===== src/rtl/parity_frame_gen_pkg.sv =====
// Shared types and helpers for the streaming frame parity generator.
// Also used by the parity checker blocks that reuse parity_tree.
package parity_pkg;

    typedef enum logic {
        ACC  = 1'b0,
        HOLD = 1'b1
    } state_e;

    // Widest word the helper function reduces; narrower words are zero-extended.
    localparam int PAR_FN_W = 1024;

    function automatic logic word_parity(input logic [PAR_FN_W-1:0] data);
        return ^data;
    endfunction

    function automatic int cw_of(input int max_words);
        return $clog2(max_words + 1);
    endfunction

    localparam int CW_DEFAULT = cw_of(16);

endpackage


===== src/rtl/parity_frame_gen_if.sv =====
// Word-in / result-out valid/ready bundle for parity_frame_gen.
// The PARITY_CHECK_EN macro adds in_par and out_err.
interface parity_frame_gen_if
    import parity_pkg::*;
#(
    parameter int WIDTH     = 9,
    parameter int MAX_WORDS = 16
);
    localparam int CW = cw_of(MAX_WORDS);

    logic             in_valid;
    logic             in_ready;
    logic [WIDTH-1:0] in_data;
    logic             in_last;
    logic             out_valid;
    logic             out_ready;
    logic             out_parity;
    logic [CW-1:0]    out_count;
    logic             out_ovf;
`ifdef PARITY_CHECK_EN
    logic             in_par;
    logic             out_err;
`endif

    modport master (
        output in_valid, in_data, in_last, out_ready,
`ifdef PARITY_CHECK_EN
        output in_par,
        input  out_err,
`endif
        input  in_ready, out_valid, out_parity, out_count, out_ovf
    );

    modport slave (
        input  in_valid, in_data, in_last, out_ready,
`ifdef PARITY_CHECK_EN
        input  in_par,
        output out_err,
`endif
        output in_ready, out_valid, out_parity, out_count, out_ovf
    );

endinterface


===== src/rtl/parity_frame_gen_tree.sv =====
// Combinational XOR reduction of one WIDTH-bit word.
module parity_tree
    import parity_pkg::*;
#(
    parameter int WIDTH = 9
) (
    input  logic [WIDTH-1:0] data_i,
    output logic             parity_o
);
    assign parity_o = word_parity(PAR_FN_W'(data_i));
endmodule


===== src/rtl/parity_frame_gen.sv =====
// Frame parity generator: accumulates parity over a valid/ready word stream and holds one result per frame.
// Optional PARITY_CHECK_EN compares the result against a supplied in_par and reports out_err.
module parity_frame_gen
    import parity_pkg::*;
#(
    parameter int WIDTH     = 9,
    parameter int MAX_WORDS = 16,
    parameter int ODD       = 0
) (
    input logic               clk,
    input logic               rst,
    parity_frame_gen_if.slave bus
);
    localparam int   CW      = cw_of(MAX_WORDS);
    localparam logic ODD_BIT = (ODD != 0);

    state_e        state_q;
    logic          acc_q, acc_d;
    logic [CW-1:0] cnt_q, cnt_d;
    logic          word_par;
    logic          accept;
    logic          close;
    logic          out_valid_q;
    logic          out_parity_q;
    logic [CW-1:0] out_count_q;
    logic          out_ovf_q;

    parity_tree #(.WIDTH(WIDTH)) u_tree (
        .data_i   (bus.in_data),
        .parity_o (word_par)
    );

    assign bus.in_ready   = (state_q == ACC);
    assign bus.out_valid  = out_valid_q;
    assign bus.out_parity = out_parity_q;
    assign bus.out_count  = out_count_q;
    assign bus.out_ovf    = out_ovf_q;

    assign accept = bus.in_valid & (state_q == ACC);
    assign acc_d  = acc_q ^ word_par;
    assign cnt_d  = cnt_q + 1'b1;
    // A frame closes on in_last or when this beat would be the MAX_WORDS-th.
    assign close  = bus.in_last | (cnt_q == CW'(MAX_WORDS - 1));

`ifdef PARITY_CHECK_EN
    logic out_err_q;
    assign bus.out_err = out_err_q;
`endif

    always_ff @(posedge clk) begin
        if (rst) begin
            state_q      <= ACC;
            acc_q        <= 1'b0;
            cnt_q        <= '0;
            out_valid_q  <= 1'b0;
            out_parity_q <= 1'b0;
            out_count_q  <= '0;
            out_ovf_q    <= 1'b0;
`ifdef PARITY_CHECK_EN
            out_err_q    <= 1'b0;
`endif
        end else begin
            case (state_q)
                ACC: begin
                    if (accept) begin
                        if (close) begin
                            state_q      <= HOLD;
                            out_valid_q  <= 1'b1;
                            out_parity_q <= acc_d ^ ODD_BIT;
                            out_count_q  <= cnt_d;
                            out_ovf_q    <= ~bus.in_last;
`ifdef PARITY_CHECK_EN
                            out_err_q    <= ~bus.in_last | ((acc_d ^ ODD_BIT) != bus.in_par);
`endif
                            acc_q        <= 1'b0;
                            cnt_q        <= '0;
                        end else begin
                            acc_q <= acc_d;
                            cnt_q <= cnt_d;
                        end
                    end
                end
                HOLD: begin
                    if (bus.out_ready) begin
                        state_q     <= ACC;
                        out_valid_q <= 1'b0;
                    end
                end
                default: state_q <= ACC;
            endcase
        end
    end

endmodule

===== src/flat_wrapper.sv =====
// flat-port wrapper written by rule: the top's interface ports become plain ports
module parity_frame_gen_flat import parity_pkg::*;
#(
    parameter int WIDTH     = 9,
    parameter int MAX_WORDS = 16,
    parameter int ODD       = 0
)
  (clk, rst, bus_in_valid, bus_in_data, bus_in_last, bus_out_ready, bus_in_ready, bus_out_valid, bus_out_parity, bus_out_count, bus_out_ovf);
  parity_frame_gen_if #(.WIDTH(WIDTH), .MAX_WORDS(MAX_WORDS)) bus_i ();
  input logic clk;
  input logic rst;
  input wire logic [$bits(bus_i.in_valid)-1:0] bus_in_valid;
  input wire logic [$bits(bus_i.in_data)-1:0] bus_in_data;
  input wire logic [$bits(bus_i.in_last)-1:0] bus_in_last;
  input wire logic [$bits(bus_i.out_ready)-1:0] bus_out_ready;
  output wire logic [$bits(bus_i.in_ready)-1:0] bus_in_ready;
  output wire logic [$bits(bus_i.out_valid)-1:0] bus_out_valid;
  output wire logic [$bits(bus_i.out_parity)-1:0] bus_out_parity;
  output wire logic [$bits(bus_i.out_count)-1:0] bus_out_count;
  output wire logic [$bits(bus_i.out_ovf)-1:0] bus_out_ovf;
  assign bus_i.in_valid = bus_in_valid;
  assign bus_i.in_data = bus_in_data;
  assign bus_i.in_last = bus_in_last;
  assign bus_i.out_ready = bus_out_ready;
  assign bus_in_ready = bus_i.in_ready;
  assign bus_out_valid = bus_i.out_valid;
  assign bus_out_parity = bus_i.out_parity;
  assign bus_out_count = bus_i.out_count;
  assign bus_out_ovf = bus_i.out_ovf;
  parity_frame_gen #(.WIDTH(WIDTH), .MAX_WORDS(MAX_WORDS), .ODD(ODD)) u_core (.clk(clk), .rst(rst), .bus(bus_i));
endmodule

===== config.mk =====
export PLATFORM = ihp-sg13g2
export DESIGN_NAME = parity_frame_gen_flat
export DESIGN_NICKNAME = d
export VERILOG_FILES = /design/src/rtl/parity_frame_gen_pkg.sv /design/src/rtl/parity_frame_gen_if.sv /design/src/rtl/parity_frame_gen_tree.sv /design/src/rtl/parity_frame_gen.sv /design/src/flat_wrapper.sv
export SDC_FILE = /design/constraint.sdc
export NUM_CORES = 1
export LEC_CHECK = 0
export BUFFER_PORTS_ARGS = -buffer_cell sg13g2_buf_2
export CAP_MARGIN = 10
export CORE_AREA = 25 25 88 91
export CTS_CLUSTER_DIAMETER = 40
export CTS_CLUSTER_SIZE = 6
export DETAILED_ROUTE_END_ITERATION = 8
export DIE_AREA = 0 0 113 116
export GPL_ROUTABILITY_DRIVEN = 0
export PLACE_DENSITY_LB_ADDON = 0.2
export SYNTH_ARGS = -nofsm -noshare
export SYNTH_HDL_FRONTEND = slang
export SYNTH_SLANG_ARGS = --single-unit

===== constraint.sdc =====
create_clock -name clk -period 1.15 [get_ports clk]
set_input_delay 0.2875 -clock clk [delete_from_list [all_inputs] [get_ports clk]]
set_output_delay 0.2875 -clock clk [all_outputs]
set_load 0.1 [all_outputs]

-- Yosys cells after proc, flatten, opt, wreduce, memory -nomap -nowiden
Index checks and enable logic that the tools add are counted.
W data, S select, Z words.
- bits in registers: 15
- input bits: 14
- output and inout port bits: 9
- logic and storage cells: 31
- $add $sub $neg: 1
- equality and inequality tests: 4
- multiplexer cells: 10
- bitwise gates (word level): 5
- reductions and logical operators: 4
- operators by type and width (cell ; number):
    $reduce_xor A1024 Y1 ; 1
    $mux W1 ; 7
    $reduce_and A3 Y1 ; 2
    $add A5 B1 Y5 const B ; 1
    $eq A5 B4 Y1 const B ; 1
    $mux W5 ; 1
    $ne A2 B1 Y1 const B ; 2
    $pmux W1 S2 ; 2
    $ne A2 B2 Y1 const B ; 1
    $not A1 Y1 ; 2
    $reduce_and A2 Y1 ; 1
    $and A1 B1 Y1 ; 1
    $or A1 B1 Y1 ; 1
    $xor A1 B1 Y1 ; 1

-- Logic depth before layout (Yosys ltp)
- depth after elaboration: 5
- mapped depth: 6
- depth with buffers taken out: 5

-- By module
From an unflattened synthesis, not the netlist that was laid out.
- cells, all modules: 92
- area, all modules: 1491.3 um^2
- by module, submodules not included (module ; instances ; cells an instance ; area an instance (um^2) ; seq. area each (um^2)):
    parity_frame_gen ; 1 ; 84 ; 1375.2 ; 734.8
    parity_tree ; 1 ; 8 ; 116.1 ; 0.0

-- Least setup slack after synthesis
OpenSTA, ideal clock, no wires.
- path kind: reg-to-reg
- from: reg u_core.cnt_q[0]
- to: reg u_core.out_parity_q (netlist: u_core.bus.out_parity)
- library setup time: 0.122 ns
- arrival: 1.026 ns
- data required time: 1.028 ns
- setup slack: 0.002 ns
- cell stages (with the launch flop): 7
- path buffers: 1
- clock period less this slack: 1.148 ns
- cell sequence: dfrbpq_1 buf_8 nand4_1 o21ai_1 nand2_2 or4_1 nand3_1
- longest elaborated chain between the ends: 3
- RTL lines (what ; line ; RTL):
    start: declaration ; parity_frame_gen.sv:19 ; logic [CW-1:0] cnt_q, cnt_d;
    start signal: assignment ; parity_frame_gen.sv:79 ; cnt_q <= cnt_d;
    $eq A5 B4 Y1 ; parity_frame_gen.sv:43 ; assign close = bus.in_last | (cnt_q == CW'(MAX_WORDS - 1));
    $or A1 B1 Y1 ; parity_frame_gen.sv:43 ;
    $reduce_and A3 Y1 (no line) ; - ;
    end signal: assignment ; parity_frame_gen.sv:69 ; out_parity_q <= acc_d ^ ODD_BIT;
    end: declaration ; parity_frame_gen.sv:24 ; logic out_parity_q;
Every way passes these cells.
A chain may end at the register's enable or synchronous reset.

-- Final worst setup path
- from: reg u_core.cnt_q[2]
- to: reg u_core.out_count_q[2] (netlist: u_core.bus.out_count[2])
- longest elaborated chain between the ends: 3
- elaborated cells on any way between the ends: 4
- classes of those cells: add/sub: 1; eq/ne: 1; bitwise: 1; reduce/logical: 1
- RTL lines (what ; line ; RTL):
    branches (longest 3 deep; another with $add A5 B1 Y5) ; - ;
    end signal: assignment ; parity_frame_gen.sv:70 ; out_count_q <= cnt_d;
    end: declaration ; parity_frame_gen.sv:25 ; logic [CW-1:0] out_count_q;
Parallel ways; which one is timed is not known.

==> summary.md <==
| Metric | Value |
|---|---|
| Clock latency on the worst-skew pair | `0.18 ns` |
| Root buf cell | `buf_2` |
| DRT Wirelength | `2950 um` |
| Hold depth | `2` |
| Initial DRT Pass Iterations | `3` |
| Top-count cell post-synth | `dfrbpq_1` |
| Synthesis Warnings | `1` |
| Critical-path cell list | `nand4_1, o21ai_1, buf_1, buf_1, a21oi_1, nor3_2` |
| Seq cells post-synth | `15` |
| Initial antenna violation count | `0` |
| PnR worst setup slack | `0.0818 ns` |
| Die height | `116 um` |
| Core area | `approximately 4000 um^2` |
| Initial core utilization | `37.7%` |
| Die area | `13100 um^2` |
| Filler cells | `257` |
| Final cell count without fillers | `149` |
| Crit-path most repeated cell | `buf_1` |
| Number of global-route vias before repair | `747` |
| Synth top area share | `48.6%` |
| Fin area | `1960 um^2` |
| Hold Crit Class | `flip-flop to flip-flop` |
| Area delta synth->final | `29.4%` |
| Post-synth top cells | `15 x dfrbpq_1, 11 x nor2_1, 9 x a21oi_1, 9 x xnor2_1, 8 x nor3_1` |
| GRT Util Overall | `under 10%` |
| Critical Path AT | `1.12 ns` |
| Width of the die | `about 110 um` |
| Vias | `748` |
| Post-route DRC | `0` |
| Row cnt | `17` |
| Post-DP HPWL | `2460 um` |
| Final setup fails | `0` |
| CTS tree | `done` |
| DRT iter0 DRCs | `71` |
| Cell family with most CP delay | `compound AO/OA/AOI/OAI gates` |
| Placed Area | `1860 um^2` |
| Slew Limit Fails | `0` |
| Pin count of the biggest net entering global routing | `9` |
| Register area share after synthesis | `48.6%` |
| Crit path largest cell delay | `0.21 ns` |
| Crit Path Category | `flip-flop to flip-flop` |
| Vias per inst | `5.02` |
| Synth area leader | `dfrbpq_1` |
| Power density over the cells | `587 nW/um^2` |
| Synth top area cells | `dfrbpq_1 49%, xnor2_1 8.6%, a21oi_1 5.4%` |
| Num CTS Buffers | `5` |
| Crit path depth | `6` |
| Main synth FF type | `dfrbpq_1` |
| Placed cell count | `139` |
| RSZ-0062 raised after global routing | `true` |
| Max rail drop VDD | `0.00302 V` |
| Relative slew slack | `91.3%` |
| Setup TNS | `0 ns` |
| Worst Max-Slew Pin Slew | `about 0.22 ns` |
| Post-route minimum period | `1.07 ns` |
| Distinct cells, synth | `24` |
| Slowest cell on crit path | `dfrbpq_2` |
| NumNets Final | `roughly 160` |
| Worst-case reg-to-reg path depth | `6` |
| Clock tree buffer depth | `2` |
| Avg WL per Cell | `19.8 um` |
| ANT cells | `0` |
| Avg Inst Size Synth | `15.9 um^2` |
| H-tree levels | `2` |
| Well Taps | `0` |
| Startpoint Class | `flip-flop` |
| Worst-path maximum fanout | `5` |
| Max Clk Rate | `0.936 GHz` |
| Clock Sinks | `15` |
| Worst EP required | `1.20 ns` |
| Synthesized cell area | `around 1500 um^2` |
| # IOs | `23` |
| Layout cell share with drive strength beyond 1 | `about a quarter` |
| Port bufs | `22` |
| Setup Skew | `between 0.008 and 0.009 ns` |
| Post-Synthesis Cells | `95` |
| Status | `complete, no violations` |
| Hold Fails Final Rpt | `0` |
| Post-DRT Antenna Nets | `0` |
| Setup crit end kind | `flip-flop` |
| Pins over their fanout limit | `0` |
| Total gr overflow | `0` |
| Post-placement setup slack | `0.0457 ns` |
| Period Utilization, post-route | `92.9%` |
| Max-cap violations | `0` |
| Reg clk slew, reported paths | `0.05 ns` |
| CP Buf/Inv Count | `2` |
| Hold Buf Count CTS | `0` |
| First-pass GRT wire length | `4720 um` |
| Static Leakage | `133 nW` |
## final cells by class
type	count	area [um^2]	area share, %
tie cells	15	109	5.57
clock buffers	5	45.4	2.32
multi-input cells	71	719	36.7
repair buffers	37	312	16.0
flip-flops and latches	15	738	37.8
inverters	5	27.2	1.39
clock inverters	1	5.44	0.278
## registers in the layout, indices dropped and copies added (netlist names)
register	count
u_core.acc_q	1
u_core.bus.out_ovf	1
u_core.bus.out_count	5
u_core.cnt_q	5
u_core.bus.out_parity	1
u_core.bus.out_valid	1
u_core.state_q	1
## stage by stage
stage,hold slack (ns),util (%),power (mW)
final,0.298,48.8,1.15
after global routing,0.317,48.8,1.21
after CTS,0.301,47.6,1.16
after detailed placement,0.286,46.3,0.948
after global placement,0.286,46.3,0.944
after floorplan,0.276,-,0.897
## cell families after synthesis
kind of cell	count (synthesis)	share of synthesized area (%)
and+or+nand+nor	42	24.1
AOI/OAI and AO/OA	19	12.8
other	1	0.480
xor gates and xnor gates	10	9.60
DFF	15	48.6
buffers and inverters	8	4.32
## path summary, 6_finish.rpt
| kind | startpoint | endpoint | slack, ns |
|---|---|---|---|
| min reg2reg | u_core.bus.out_count[3]$_SDFFE_PP0P_ | u_core.bus.out_count[3]$_SDFFE_PP0P_ | 0.30 |
| min | u_core.bus.out_count[3]$_SDFFE_PP0P_ | u_core.bus.out_count[3]$_SDFFE_PP0P_ | 0.30 |
| max reg2reg | u_core.cnt_q[2]$_SDFFE_PP0P_ | u_core.bus.out_count[2]$_SDFFE_PP0P_ | 0.08 |
| max | u_core.cnt_q[2]$_SDFFE_PP0P_ | u_core.bus.out_count[2]$_SDFFE_PP0P_ | 0.08 |
## placed cells by master (no fill, tap or decap), drive strengths merged
master and count:
a21o 3, a21oi 10, a22oi 3, and2 2, and3 1, buf 42, dfrbpq 15, inv 6
nand2 8, nand2b 1, nand3 4, nand4 2, nor2 11, nor2b 3, nor3 8, o21ai 3
or2 1, or4 1, tiehi 15, xnor2 9, xor2 1
## timing repair
item                                    in CTS  in global routing
setup buffers                                0                  4
endpoints found under the setup margin       0                  7
endpoints found under the hold margin        0                  0
resized for setup                            0                  5
## report_power, final
part	switching (mW)	total (mW)	internal, mW
logic	0.132	0.200	0.0680
clock network	0.119	0.207	0.0885
registers	0.00757	0.741	0.734
## worst min-delay path: cells and delay by family, from the launching register on
| kind | cells | cell delay (ns) |
|---|---|---|
| compound gates | 1 | 0.05 |
| flops | 1 | 0.18 |
| simple gates | 1 | 0.04 |
## layer usage
| metal | share of wire, % | routed length [um] | track usage (%) |
|---|---|---|---|
| Metal5 | 0 | 0 | 0 |
| Metal4 | 1.5 | 43 | 0 |
| Metal3 | 41 | 1200 | 5.32 |
| Metal2 | 58 | 1710 | 8.68 |
(Power assumes the default switching activity.)
